--- src/rtl/mem_arb_pkg.sv ---
// ---------------------------------------------------------------------------
// mem_arb_pkg
//   Shared types for the unified memory-port arbiter of the multi-cycle
//   RISC-V core.
//   - arb_state_t : transaction FSM state (IDLE -> REQ -> RESP -> IDLE)
//   - arb_owner_t : which requester owns the transaction currently in flight
// ---------------------------------------------------------------------------
package mem_arb_pkg;

  typedef enum logic [1:0] {
    IDLE = 2'd0,
    REQ  = 2'd1,
    RESP = 2'd2
  } arb_state_t;

  typedef enum logic [1:0] {
    OWN_NONE = 2'd0,
    OWN_IF   = 2'd1,
    OWN_D    = 2'd2
  } arb_owner_t;

  // A transaction is "in flight" from the cycle after grant until the
  // response returns; only then can a fetch be killed by a redirect.
  function automatic logic in_flight(input arb_state_t st);
    return (st == REQ) || (st == RESP);
  endfunction

endpackage

--- src/rtl/mem_port_arbiter_if.sv ---
// ---------------------------------------------------------------------------
// mem_port_arbiter_if
//   Memory-side bus of the arbiter: one request at a time, request held
//   until ready, response (read data or write ack) on rvalid.
//   Modports:
//     master : arbiter side  (drives req/we/addr/wdata/be)
//     slave  : memory side   (drives ready/rvalid/rdata)
// ---------------------------------------------------------------------------
interface mem_port_arbiter_if #(
  parameter int ADDR_W = 32,
  parameter int DATA_W = 32
);

  logic                  req;
  logic                  we;
  logic [ADDR_W-1:0]     addr;
  logic [DATA_W-1:0]     wdata;
  logic [DATA_W/8-1:0]   be;
  logic                  ready;
  logic                  rvalid;
  logic [DATA_W-1:0]     rdata;

  modport master (
    output req, we, addr, wdata, be,
    input  ready, rvalid, rdata
  );

  modport slave (
    input  req, we, addr, wdata, be,
    output ready, rvalid, rdata
  );

endinterface

--- src/rtl/mem_arb_prio.sv ---
// ---------------------------------------------------------------------------
// mem_arb_prio
//   Winner selection between fetch (IF) and load/store (D) plus the fetch
//   starvation counter. D normally wins; once D has been granted STARVE_MAX
//   times in a row while IF was waiting, IF is forced to win.
//   Ports:
//     clk, rst   clock, asynchronous active-low reset
//     arb_idle   arbiter can accept a new transaction this cycle
//     if_req     fetch request pending
//     d_req      load/store request pending
//     gnt_if     fetch wins this cycle (combinational)
//     gnt_d      load/store wins this cycle (combinational)
// ---------------------------------------------------------------------------
module mem_arb_prio #(
  parameter int STARVE_MAX = 4
) (
  input  logic clk,
  input  logic rst,
  input  logic arb_idle,
  input  logic if_req,
  input  logic d_req,
  output logic gnt_if,
  output logic gnt_d
);

  localparam int CNT_W = $clog2(STARVE_MAX + 1);
  localparam logic [CNT_W-1:0] CNT_MAX = CNT_W'(STARVE_MAX);

  logic [CNT_W-1:0] starve_cnt;
  logic             if_forced;

  // NOTE: every signal written here gets a default first, so no path
  // leaves it unassigned and no latch is inferred.
  always_comb begin
    gnt_if    = 1'b0;
    gnt_d     = 1'b0;
    if_forced = if_req && (starve_cnt == CNT_MAX);
    if (arb_idle) begin
      if (d_req && !if_forced) begin
        gnt_d = 1'b1;
      end else if (if_req) begin
        gnt_if = 1'b1;
      end
    end
  end

  // Counts consecutive D wins that happened while IF was waiting. Any cycle
  // without a fetch request, or an IF grant, restarts the count.
  // NOTE: registers use non-blocking assignments so every flop samples the
  // pre-edge values, independent of statement order.
  always_ff @(posedge clk or negedge rst) begin
    if (!rst) begin
      starve_cnt <= '0;
    end else if (!if_req || gnt_if) begin
      starve_cnt <= '0;
    end else if (gnt_d && (starve_cnt != CNT_MAX)) begin
      starve_cnt <= starve_cnt + 1'b1;
    end
  end

endmodule

--- src/rtl/mem_port_arbiter.sv ---
// ---------------------------------------------------------------------------
// mem_port_arbiter
//   Shares the core's single unified memory port between instruction fetch
//   (IF) and load/store (D). One transaction outstanding at a time:
//     IDLE : pick a winner, grant it combinationally, latch its fields
//     REQ  : present the latched request until the memory accepts it
//     RESP : wait for the response and route it straight to the owner
//   A PC redirect (if_flush) during an owned fetch kills its response.
//   Ports:
//     clk, rst                  clock, asynchronous active-low reset
//     if_req/if_addr            fetch request and PC
//     if_flush                  PC redirect
//     if_gnt/if_rvalid/if_rdata fetch grant, response pulse, instruction
//     d_req/d_we/d_addr/d_wdata/d_be  load/store request
//     d_gnt/d_rvalid/d_rdata    load/store grant, response pulse, load data
//     mem                       memory bus (master side)
//     stall_f, stall_m          pipeline stall requests
//     proto_err                 sticky: response seen outside RESP
// ---------------------------------------------------------------------------
module mem_port_arbiter
  import mem_arb_pkg::*;
#(
  parameter int ADDR_W     = 32,
  parameter int DATA_W     = 32,
  parameter int STARVE_MAX = 4
) (
  input  logic                 clk,
  input  logic                 rst,

  input  logic                 if_req,
  input  logic [ADDR_W-1:0]    if_addr,
  input  logic                 if_flush,
  output logic                 if_gnt,
  output logic                 if_rvalid,
  output logic [DATA_W-1:0]    if_rdata,

  input  logic                 d_req,
  input  logic                 d_we,
  input  logic [ADDR_W-1:0]    d_addr,
  input  logic [DATA_W-1:0]    d_wdata,
  input  logic [DATA_W/8-1:0]  d_be,
  output logic                 d_gnt,
  output logic                 d_rvalid,
  output logic [DATA_W-1:0]    d_rdata,

  mem_port_arbiter_if.master   mem,

  output logic                 stall_f,
  output logic                 stall_m,
  output logic                 proto_err
);

  arb_state_t state, state_nxt;
  arb_owner_t owner;
  logic       kill;
  logic       perr;

  logic                 we_q;
  logic [ADDR_W-1:0]    addr_q;
  logic [DATA_W-1:0]    wdata_q;
  logic [DATA_W/8-1:0]  be_q;

  logic arb_idle;
  logic gnt_if, gnt_d;
  logic resp_done;

  // Gating with rst keeps grants quiet while reset is held, even if a
  // requester is already asserting its request.
  assign arb_idle = (state == IDLE) && rst;

  mem_arb_prio #(
    .STARVE_MAX (STARVE_MAX)
  ) u_prio (
    .clk      (clk),
    .rst      (rst),
    .arb_idle (arb_idle),
    .if_req   (if_req),
    .d_req    (d_req),
    .gnt_if   (gnt_if),
    .gnt_d    (gnt_d)
  );

  assign resp_done = (state == RESP) && mem.rvalid;

  // Next state, memory request strobe and response routing.
  always_comb begin
    state_nxt = state;
    mem.req   = 1'b0;
    if_rvalid = 1'b0;
    d_rvalid  = 1'b0;
    case (state)
      IDLE: begin
        if (gnt_if || gnt_d) state_nxt = REQ;
      end
      REQ: begin
        mem.req = 1'b1;
        if (mem.ready) state_nxt = RESP;
      end
      RESP: begin
        if (mem.rvalid) begin
          state_nxt = IDLE;
          // A redirect arriving with the data still kills the fetch.
          if_rvalid = (owner == OWN_IF) && !kill && !if_flush;
          d_rvalid  = (owner == OWN_D);
        end
      end
      default: state_nxt = IDLE;
    endcase
  end

  always_ff @(posedge clk or negedge rst) begin
    if (!rst) begin
      state <= IDLE;
    end else begin
      state <= state_nxt;
    end
  end

  // Request fields are captured only at grant, so requesters may change
  // their inputs freely once granted.
  always_ff @(posedge clk or negedge rst) begin
    if (!rst) begin
      owner   <= OWN_NONE;
      we_q    <= 1'b0;
      addr_q  <= '0;
      wdata_q <= '0;
      be_q    <= '0;
    end else if (gnt_d) begin
      owner   <= OWN_D;
      we_q    <= d_we;
      addr_q  <= d_addr;
      wdata_q <= d_wdata;
      be_q    <= d_be;
    end else if (gnt_if) begin
      owner   <= OWN_IF;
      we_q    <= 1'b0;
      addr_q  <= if_addr;
      wdata_q <= '0;
      be_q    <= '1;
    end else if (resp_done) begin
      owner   <= OWN_NONE;
    end
  end

  // The killed fetch still completes on the memory bus; only its delivery
  // to IF is suppressed.
  always_ff @(posedge clk or negedge rst) begin
    if (!rst) begin
      kill <= 1'b0;
    end else if (resp_done) begin
      kill <= 1'b0;
    end else if (if_flush && (owner == OWN_IF) && in_flight(state)) begin
      kill <= 1'b1;
    end
  end

  // A response while nothing is awaited is a bus protocol violation,
  // e.g. the tail of a transaction abandoned by reset.
  always_ff @(posedge clk or negedge rst) begin
    if (!rst) begin
      perr <= 1'b0;
    end else if (mem.rvalid && (state != RESP)) begin
      perr <= 1'b1;
    end
  end

  assign mem.we    = we_q;
  assign mem.addr  = addr_q;
  assign mem.wdata = wdata_q;
  assign mem.be    = be_q;

  assign if_gnt    = gnt_if;
  assign d_gnt     = gnt_d;

  // Read data is meaningful only alongside its rvalid.
  assign if_rdata  = mem.rdata;
  assign d_rdata   = mem.rdata;

  assign stall_f   = if_req & ~if_rvalid;
  assign stall_m   = (d_req | (owner == OWN_D)) & ~d_rvalid;
  assign proto_err = perr;

endmodule

--- src/flat_wrapper.sv ---
// flat-port wrapper written by rule: the top's interface ports become plain ports
module mem_port_arbiter_flat import mem_arb_pkg::*;
#(
  parameter int ADDR_W     = 32,
  parameter int DATA_W     = 32,
  parameter int STARVE_MAX = 4
)
  (clk, rst, if_req, if_addr, if_flush, if_gnt, if_rvalid, if_rdata, d_req, d_we, d_addr, d_wdata, d_be, d_gnt, d_rvalid, d_rdata, stall_f, stall_m, proto_err, mem_req, mem_we, mem_addr, mem_wdata, mem_be, mem_ready, mem_rvalid, mem_rdata);
  mem_port_arbiter_if #(.ADDR_W(ADDR_W), .DATA_W(DATA_W)) mem_i ();
  input  logic clk;
  input  logic rst;
  input  logic if_req;
  input  logic [ADDR_W-1:0] if_addr;
  input  logic if_flush;
  output logic if_gnt;
  output logic if_rvalid;
  output logic [DATA_W-1:0] if_rdata;
  input  logic d_req;
  input  logic d_we;
  input  logic [ADDR_W-1:0] d_addr;
  input  logic [DATA_W-1:0] d_wdata;
  input  logic [DATA_W/8-1:0] d_be;
  output logic d_gnt;
  output logic d_rvalid;
  output logic [DATA_W-1:0] d_rdata;
  output logic stall_f;
  output logic stall_m;
  output logic proto_err;
  output wire logic [$bits(mem_i.req)-1:0] mem_req;
  output wire logic [$bits(mem_i.we)-1:0] mem_we;
  output wire logic [$bits(mem_i.addr)-1:0] mem_addr;
  output wire logic [$bits(mem_i.wdata)-1:0] mem_wdata;
  output wire logic [$bits(mem_i.be)-1:0] mem_be;
  input wire logic [$bits(mem_i.ready)-1:0] mem_ready;
  input wire logic [$bits(mem_i.rvalid)-1:0] mem_rvalid;
  input wire logic [$bits(mem_i.rdata)-1:0] mem_rdata;
  assign mem_req = mem_i.req;
  assign mem_we = mem_i.we;
  assign mem_addr = mem_i.addr;
  assign mem_wdata = mem_i.wdata;
  assign mem_be = mem_i.be;
  assign mem_i.ready = mem_ready;
  assign mem_i.rvalid = mem_rvalid;
  assign mem_i.rdata = mem_rdata;
  mem_port_arbiter #(.ADDR_W(ADDR_W), .DATA_W(DATA_W), .STARVE_MAX(STARVE_MAX)) u_core (.clk(clk), .rst(rst), .if_req(if_req), .if_addr(if_addr), .if_flush(if_flush), .if_gnt(if_gnt), .if_rvalid(if_rvalid), .if_rdata(if_rdata), .d_req(d_req), .d_we(d_we), .d_addr(d_addr), .d_wdata(d_wdata), .d_be(d_be), .d_gnt(d_gnt), .d_rvalid(d_rvalid), .d_rdata(d_rdata), .mem(mem_i), .stall_f(stall_f), .stall_m(stall_m), .proto_err(proto_err));
endmodule
--- config.mk ---
export PLATFORM = ihp-sg13g2
export DESIGN_NAME = mem_port_arbiter_flat
export DESIGN_NICKNAME = d
export VERILOG_FILES = /design/src/rtl/mem_arb_pkg.sv /design/src/rtl/mem_port_arbiter_if.sv /design/src/rtl/mem_arb_prio.sv /design/src/rtl/mem_port_arbiter.sv /design/src/flat_wrapper.sv
export SDC_FILE = /design/constraint.sdc
export NUM_CORES = 1
export LEC_CHECK = 0
export BUFFER_PORTS_ARGS = -buffer_cell sg13g2_buf_4
export CORE_UTILIZATION = 49
export CTS_BUF_LIST = sg13g2_buf_8
export DETAILED_ROUTE_END_ITERATION = 10
export GPL_ROUTABILITY_DRIVEN = 1
export PLACE_DENSITY = 0.9
export SLEW_MARGIN = 20
export SYNTH_ARGS = -nofsm -noshare
export SYNTH_HDL_FRONTEND = slang
export SYNTH_SLANG_ARGS = --single-unit
--- constraint.sdc ---
create_clock -name clk -period 1.5 [get_ports clk]
set_clock_uncertainty 0.05 [all_clocks]
set_input_delay 0.15 -clock clk [delete_from_list [all_inputs] [get_ports clk]]
set_output_delay 0.15 -clock clk [all_outputs]
set_load 0.01 [all_outputs]
Word level (Yosys, flattened, before mapping)
Index checks and enable logic that the tools add are counted.
{"block": "classes", "muxes": 29, "n_eq_ne": 10, "addsub": 1, "bitwise": 5, "reduce_logical": 23}
{"cell": "$mux 32", "n": 4}
{"cell": "$mux 1", "n": 14}
{"cell": "$mux 2", "n": 6}
{"cell": "$logic_and 1x1->1", "n": 10}
{"cell": "$mux 4", "n": 2}
{"cell": "$ne 2x2->1 const B", "n": 4}
{"cell": "$mux 3", "n": 2}
{"cell": "$pmux 2 s3", "n": 1}
{"cell": "$reduce_bool 2->1", "n": 3}
{"cell": "$eq 2x1->1 const B", "n": 2}
{"cell": "$eq 2x2->1 const B", "n": 2}
{"cell": "$logic_not 1->1", "n": 4}
{"cell": "$add 3x1->3 const B", "n": 1}
{"cell": "$eq 3x3->1 const B", "n": 1}
{"cell": "$logic_or 1x1->1", "n": 3}
{"cell": "$ne 3x3->1 const B", "n": 1}
{"cell": "$reduce_and 3->1", "n": 1}
{"cell": "$reduce_bool 3->1", "n": 1}
{"cell": "$and 1x1->1", "n": 2}
{"cell": "$logic_not 2->1", "n": 1}
{"cell": "$not 1->1", "n": 2}
{"cell": "$or 1x1->1", "n": 1}
{"block": "totals", "word_cells": 77, "ff_bits": 78, "out_inout_bits": 141}

Depth between registers and ports, before layout
Gate-level depths: netlist of run 1.
{"block": "logic_depth", "depth_word": 9, "mapped_depth": 7, "ltp_nobuf": 5}

Cells and area by module
A second synthesis of run 1 with hierarchy kept.
{"block": "hier_totals", "cells_unflattened": 426, "hier_area_um2": 6829.7}
{"mod": "mem_port_arbiter", "seq_area_each_um2": 3674.2, "cells_per_inst": 398, "area_per_inst_um2": 6456.0, "instances": 1}
{"mod": "mem_arb_prio", "seq_area_each_um2": 147.0, "cells_per_inst": 28, "area_per_inst_um2": 373.7, "instances": 1}

Least setup slack after synthesis of run 1
Ideal clock, no wire load.
{"block": "synth_path", "path_type": "register to register", "from": "reg u_core.u_prio.starve_cnt[2]", "to": "reg u_core.u_prio.starve_cnt[0]", "required_time_ns": 1.331, "stages_incl_launch_ff": 8, "arrival_time_ns": 0.818, "setup_slack_ns": 0.513, "period_less_slack_ns": 0.987, "path_buffers": 2, "path_cell_list": "dfrbpq_1 > nor2b_1 > a21o_1 > buf_2 > or2_1 > buf_8 > inv_4 > a21o_1"}
{"block": "synth_via", "elab_chain_cells": 8}
{"item": "start: declaration", "line_no": "mem_arb_prio.sv:29", "source": "logic [CNT_W-1:0] starve_cnt;"}
{"item": "start signal: assignment", "line_no": "mem_arb_prio.sv:57", "source": "starve_cnt <= starve_cnt + 1'b1;"}
{"item": "$eq 3x3->1", "line_no": "mem_arb_prio.sv:37", "source": "if_forced = if_req && (starve_cnt == CNT_MAX);"}
{"item": "$logic_and 1x1->1", "line_no": "mem_arb_prio.sv:37"}
{"item": "$logic_not 1->1", "line_no": "mem_arb_prio.sv:39", "source": "if (d_req && !if_forced) begin"}
{"item": "$logic_and 1x1->1", "line_no": "mem_arb_prio.sv:39"}
{"item": "$mux 1", "line_no": "mem_arb_prio.sv:39"}
{"item": "$mux 1", "line_no": "mem_arb_prio.sv:38", "source": "if (arb_idle) begin"}
{"item": "named net d_gnt", "line_no": "flat_wrapper.sv:23", "source": "output logic d_gnt;"}
{"item": "$logic_and 1x1->1", "line_no": "mem_arb_prio.sv:56", "source": "end else if (gnt_d && (starve_cnt != CNT_MAX)) begin"}
{"item": "$reduce_bool 2->1 (no source line)"}
The timed path passes the listed nets, and every way through them passes these cells.
A chain may end at the register's enable or synchronous reset.

Final worst setup path of run 1
{"block": "layout_path", "from": "reg u_core.state[0]", "to": "out d_gnt"}
{"block": "layout_via", "elab_chain_cells": 3}
{"item": "start: declaration", "line_no": "mem_port_arbiter.sv:53", "source": "arb_state_t state, state_nxt;"}
{"item": "start signal: assignment", "line_no": "mem_port_arbiter.sv:115", "source": "state <= state_nxt;"}
{"item": "$logic_not 2->1", "line_no": "mem_port_arbiter.sv:69", "source": "assign arb_idle = (state == IDLE) && rst;"}
{"item": "$logic_and 1x1->1", "line_no": "mem_port_arbiter.sv:69"}
{"item": "$mux 1", "line_no": "mem_arb_prio.sv:38"}
{"item": "end: declaration", "line_no": "flat_wrapper.sv:23"}
No other way between the ends.

==> results of run 1 <==
area by class of cell:
cell class | instances | area share (%)
Sequential cell | 78 | 39.3
Timing Repair Buffer | 235 | 31.5
Multi-Input combinational cell | 249 | 22.4
Clock buffer | 17 | 4.12
Inverter | 45 | 2.57
Clock inverter | 2 | 0.112
routing by layer:
metal / routed length, um / vias to the layer above / global-route usage [%]
Metal1: - / 1837 / -
Metal2: 10100 / 1723 / 29.4
Metal3: 7030 / 189 / 13.7
Metal4: 1040 / 0 / 0.441
Metal5: 0 / - / 0
worst paths after layout:
kind	start	to	slack [ns]	cells after the start
worst min-delay path	d_wdata[15]	u_core.mem.wdata[15]	0.05	3
max in group asynchronous	rst	u_core.mem.wdata[8]	0.58	4
worst max register to register	u_core.u_prio.starve_cnt[2]	u_core.mem.addr[14]	0.22	6
min in group asynchronous	rst	u_core.mem.addr[18]	0.22	2
worst min register to register	u_core.mem.wdata[21]	u_core.mem.wdata[21]	0.24	2
worst max-delay path	u_core.state[0]	d_gnt	0.12	5
power by group through the flow:
stage	Sequential (W)	Clock [W]	Combinational, W
2_1_floorplan	0.00456	0	0.000834
3_3_place_gp	0.00444	0	0.00244
3_5_place_dp	0.00449	0	0.00252
4_1_cts	0.00447	0.00138	0.00253
5_1_grt	0.00454	0.00147	0.00273
6_report	0.00446	0.00137	0.00251
tightest hold or removal path, delay by kind of cell:
family                 cells  cell delay (ns)
buffers and inverters      2             0.09
AO/OA/AOI/OAI              1             0.05
cell usage after synthesis:
library cell / n
nor4_1: 1
or2_1: 2
nor3_1: 97
o21ai_1: 37
inv_4: 1
nor2b_2: 1
buf_2: 8
nand2_1: 38
a22oi_1: 6
dfrbpq_1: 78
buf_1: 80
nor2_2: 1
nand4_1: 1
inv_1: 44
and2_1: 2
nand3b_1: 2
nor2_1: 36
a21o_1: 4
and3_1: 4
nand3_1: 1
nand2b_1: 7
nor2b_1: 4
a21oi_1: 5
buf_8: 4
per-stage QoR:
stage	hold WS (ns)	setup WS (ns)	utilization (%)	cells
global placement	0.224	0.320	66.8	607
finish	0.0471	0.119	69.8	626
floorplan	0.196	0.513	-	464
CTS	0.0373	0.116	69.8	626
detailed placement	0.231	0.233	66.8	607
global route	0.0274	0.0154	69.8	626
placed cells by master, fill, tap and decap left out:
cell,n
buf_4,187
nor3_1,97
dfrbpq_1,78
inv_1,46
buf_1,46
nand2_1,38
o21ai_1,37
nor2_1,36
buf_8,17
nand2b_1,7
a22oi_1,6
a21oi_1,5
nor2b_1,4
a21o_1,4
and3_1,4
or2_1,2
and2_1,2
nand3b_1,2
buf_2,2
nor2_2,1
nor2b_2,1
inv_4,1
nor4_1,1
nand3_1,1
nand4_1,1
flip-flops by register name, indices dropped and copies added, names as in the netlist:
register / flops
u_core.proto_err: 1
u_core.mem.addr: 32
u_core.mem.wdata: 32
u_core.mem.be: 4
u_core.kill: 1
u_core.owner: 2
u_core.state: 2
u_core.u_prio.starve_cnt: 3
u_core.mem.we: 1
cells by family after synthesis:
family	Yosys count
AO/OA/AOI/OAI	52
AND/OR/NAND/NOR	197
buffers and inverters	137
flip-flops	78
==> impl_metrics.csv, run 1 <==
group,metric,value,unit
critical_path,start_kind,"flop",
finish,nNetsFinal,766,
finish,multi_input_comb_area,0.00218,sq mm
clock_network,cts_setup_buffers,0,
sta,hold_viol_final,0,
global_route,grt_util_all_layers,10.4,%
pwr,power.switching,0.00206,W
global_route,antenna_found_initial,0,
die,die_x,155,um
global_route,grt_pass1_wl,27400,um
critical_path,cp_slowest_stage_delay,0.25,ns
clock_network,cts_resized,0,
drt,first_iter_violations,287,
placed_design,gp_congestion,0.556,
pwr,seqPwrFrac,53.5,%
synthesis,ys_ff_latch,78,
sta,post-route-period-util,92.1,%
clock_network,hold_buffers,0,
pwr,p_sw_share,24.7,%
synthesis,yosys-top-cells-area,"dfrbpq_1 (55%), nor3_1 (13%), buf_1 (8.3%)",
synthesis,synth_top_area_share,54.6,%
clock_network,clock_path_buffers,2,
outcome,violations,"max-fanout violations",
synthesis,synth_top_area_cell,"dfrbpq_1",
sta,setup-violations-final,0,
placed_design,numPortBuffers,184,
synthesis,synthMuxAreaShare,0,%
critical_path,required,1.30,ns
sta,rsz0062_at_grt,"false",
finish,antenna_cells,0,
clock_network,tritoncts,"done",
die,io_pins,281,
synthesis,synth_cells,464,
synthesis,synth_cell_type_count,24,
drt,routedWlPerCell,29.0,um
drt,dr.pass1.iters,4,
sta,max_slew_margin,85.5,%
clock_network,clkTransAtPathRegs,0.03,ns
die,fp.dieH,155,um
pwr,p_int,0.00628,W
sta,setup_tns,0,ns
global_route,grt_start_max_net_pins,17,
synthesis,syn-num-nets,604,
critical_path,arrival,1.18,ns
critical_path,worst_path_dominant_cell_family,"simple AND/OR/NAND/NOR gates",
synthesis,yosysWarningCount,1,
critical_path,cp_slowest_cell,"or2_1",
die,start_util,50.2,%
critical_path,critPathMaxFanout,8,
clock_network,htreeDepth,4,
pwr,power_leakage,356,nW
pwr,pwr-share-clk,16.4,%
pwr,ir_drop,12.3,mV
clock_network,worstSkewPairLatency,0.23,ns
sta,worst_slew_pin_slew,0.363,ns
global_route,grt_pass1_vias,3720,
sta,drv_fanout,1,
pwr,p_per_area,857,mW/mm^2
drt,viasPerCell,5.99,
critical_path,cp_num_buf_inv,2,
sta,fmax,724,MHz
die,dieArea,0.0239,sq mm
run,maxCapViolCount,0,
synthesis,synth-simple-area-share,24.1,%
sta,drv_slew,0,
finish,n_fill_cell,626,
global_route,overflow,0,
synthesis,syn_area,0.00700,sq mm
finish,synthToLayoutAreaGrowth,39.0,%
synthesis,ys_seq_area_share,54.6,%
synthesis,synth_compound_area_share,7.10,%
finish,design_area,0.00973,sq mm
pwr,comb_power_share,30.1,%
critical_path,crit_chain,"nor2_2 > nand2_1 > or2_1 > inv_4 > buf_4",
die,tap_cells,0,
placed_design,place_area,0.00932,sq mm
drt,ant_nets,0,
finish,regArea,0.00382,sq mm
pwr,total_power,0.00834,W
finish,drive_gt1_share,33.4,%
drt,drc,0,
critical_path,critPathKind,"reg2out",
critical_path,crit_path_end_kind,"primary output",
clock_network,cts_made_buffers,17,
die,rows,31,
die,coreArea,0.0139,sq mm
placed_design,hpwlAfterDp,14900,um
drt,num_vias,3749,
clock_network,cts_root_buf,"buf_8",
synthesis,synth_area_per_cell,15.1,sq um
hold_path,min_path_type,"in2reg",
outcome,status,"finished with violations",
synthesis,synth_xor_area_share,0,%
drt,wl,18100,um
sta,period_minus_slack,1.38,ns
clock_network,cts.sinks,78,
synthesis,synth_comb_area_leader,"simple AND/OR/NAND/NOR gates",
Power figures use the tool's default switching activity.
==> inputs of run 2 (changes only) <==
--- a/config.mk
+++ b/config.mk
@@ -10,6 +10,7 @@
 export CTS_BUF_LIST = sg13g2_buf_8
 export DETAILED_ROUTE_END_ITERATION = 10
 export GPL_ROUTABILITY_DRIVEN = 1
+export GPL_TIMING_DRIVEN = 0
 export PLACE_DENSITY = 0.9
 export SLEW_MARGIN = 20
 export SYNTH_ARGS = -nofsm -noshare
==> run 2 against run 1 <==
The flow still finishes with violations (max-fanout violations). Worst setup slack worse by 0.036 ns. Largest power group unchanged. Clock-buffer cell count stayed put. First-iteration DRC count is 32% higher. Cell count is 23% higher. Global-route usage is 2.1 points higher. Die area stayed put. Clock power hardly changed. Flip-flop and latch count stayed put. Via count is 13% higher. Routed wire length is 23% higher. Critical path depth is 4 higher.
==> impl_metrics.csv, run 2 (synthesis gave the netlist of run 1 again) <==
group,metric,value,unit
clock_network,hold_buffers,0,
pwr,ir_drop,25.2,mV
die,tap_cells,0,
finish,nNetsFinal,907,
sta,drv_slew,0,
die,fp.dieH,155,um
outcome,status,"finished with violations",
hold_path,min_from,"mem_ready",
die,rows,31,
sta,fmax,706,MHz
global_route,antenna_found_initial,0,
drt,num_vias,4244,
critical_path,crit_path_end_kind,"flop",
finish,antenna_cells,0,
clock_network,cts_root_buf,"buf_8",
global_route,grt_start_max_net_pins,17,
critical_path,start_kind,"flop",
placed_design,place_area,0.0109,sq mm
finish,post-route-util,81.0,%
sta,max_slew_margin,90.6,%
placed_design,placed_cells,749,
critical_path,critPathKind,"reg2reg",
die,start_util,50.2,%
critical_path,r2r_cells,9,
critical_path,required,1.55,ns
hold_path,min_path_type,"in2reg",
global_route,grt_util_all_layers,12.5,%
finish,final_common_cell,"buf_4",
clock_network,cts_made_buffers,17,
placed_design,hpwlAfterDp,18800,um
sta,setup-violations-final,0,
clock_network,worstSkewPairLatency,0.22,ns
sta,setup_tns,0,ns
sta,rsz0062_at_grt,"false",
pwr,seqPwrFrac,51.9,%
drt,dr.pass1.iters,5,
pwr,power.switching,0.00215,W
placed_design,gp_congestion,0.660,
die,io_pins,281,
sta,worst_slew_pin_slew,0.235,ns
clock_network,cts_setup_buffers,0,
sta,post-route-period-util,94.5,%
finish,design_area,0.0113,sq mm
hold_path,hold_depth,3,
drt,ant_nets,0,
pwr,power_leakage,282,nW
die,die_x,155,um
drt,routed.top_layer,"Metal5",
clock_network,clock_path_buffers,2,
finish,stdcell_count,767,
critical_path,r2r-end,"u_core.mem.addr[18]",
drt,wl_metal2,11700,um
critical_path,timing.rr.start,"u_core.state[1]",
drt,viasPerCell,5.53,
drt,routedWlPerCell,29.1,um
sta,period_minus_slack,1.42,ns
die,dieArea,0.0239,sq mm
global_route,overflow,0,
pwr,total_power,0.00858,W
drt,dr_wl_metal4,981,um
run,maxCapViolCount,0,
sta,drv_fanout,1,
critical_path,arrival,1.47,ns
drt,first_iter_violations,380,
drt,wl,22300,um
finish,layout_common_cells,"buf_4 (250), buf_1 (111), nor3_1 (97)",
global_route,grt_pass1_vias,4289,
pwr,comb_power_share,32.2,%
finish,synthToLayoutAreaGrowth,61.4,%
pwr,p_per_area,759,mW/mm^2
sta,hold_viol_final,0,
outcome,violations,"max-fanout violations",
clock_network,tritoncts,"done",
die,coreArea,0.0139,sq mm
pwr,p_sw_share,25.1,%
critical_path,rrSetupSlack,0.08,ns
pwr,pwr-share-clk,15.9,%
clock_network,cts.sinks,78,
pwr,p_int,0.00643,W
critical_path,critPathMaxFanout,8,
placed_design,numPortBuffers,248,
clock_network,htreeDepth,4,
drt,drc,0,
clock_network,clkTransAtPathRegs,0.03,ns
drt,wl_metal3,9570,um
finish,drive_gt1_share,37.4,%
hold_path,min_to,"u_core.state[1]",
global_route,grt_pass1_wl,32900,um
[run 2: cell count changes in the layout (fill, tap and decap cells not counted), moves of 4 or more]
cell | before | now
buf_1 | 46 | 111
buf_8 | 17 | 21
buf_4 | 187 | 250
buf_2 | 2 | 11
[run 2: critical path, cell delays in order (launching register included)]
cell	delay, ns
dfrbpq_1	0.24
nor2_2	0.12
nand2_1	0.07
buf_2	0.11
buf_2	0.10
buf_2	0.12
buf_2	0.11
buf_2	0.13
nor3_1	0.16
nor3_1	0.07
[run 2: power by group through the flow]
stage               Combinational (W)  Clock, W  Sequential, W
finish                        0.00276   0.00136        0.00445
global route                  0.00299   0.00146        0.00453
CTS                           0.00279   0.00138        0.00445
detailed placement            0.00276         0        0.00446
global placement              0.00262         0        0.00443
floorplan                    0.000834         0        0.00456
[run 2: layout make-up]
cell class,instances,area [sq um]
Timing Repair Buffer,284,3880
Sequential cell,78,3820
Fill cell,540,2650
Multi-Input combinational cell,249,2180
Buffer,92,753
Clock buffer,17,401
Inverter,45,250
Clock inverter,2,10.9
[run 2: metrics by stage]
step	setup WS, ns	hold slack, ns
2_1_floorplan	0.513	0.196
3_3_place_gp	-0.0171	0.224
3_5_place_dp	-0.412	0.230
4_1_cts	0.0209	0.0351
5_1_grt	0.000491	0.0362
6_report	0.0830	0.0450
[run 2: per-layer routing]
| metal | track usage (%) | up-vias |
|---|---|---|
| Metal5 | 0 | - |
| Metal4 | 0.403 | 2 |
| Metal3 | 18.6 | 148 |
| Metal2 | 32.7 | 1978 |
| Metal1 | - | 2116 |
[run 2: worst max path at each step]
| stage | from | endpoint | slack (ns) | cells past startpoint |
|---|---|---|---|---|
| 2_1_floorplan | u_core.u_prio.starve_cnt[2] | u_core.u_prio.starve_cnt[0] | 0.51 | 7 |
| 3_3_place_gp | rst | u_core.mem.addr[16] | -0.02 | 6 |
| 3_5_place_dp | rst | u_core.mem.addr[23] | -0.41 | 12 |
| 4_1_cts | u_core.u_prio.starve_cnt[2] | if_gnt | 0.02 | 7 |
| 5_1_grt | u_core.state[1] | u_core.mem.addr[18] | 0.0005 | 9 |
| 6_report | u_core.state[1] | u_core.mem.addr[18] | 0.08 | 9 |
[run 2: what timing repair did]
| item | 4_1_cts | 5_1_grt |
|---|---|---|
| resized for setup | 4 | 5 |
| endpoints found under the setup margin | 35 | 9 |
| pin swaps | 0 | 0 |
| hold endpoints to repair | 0 | 0 |
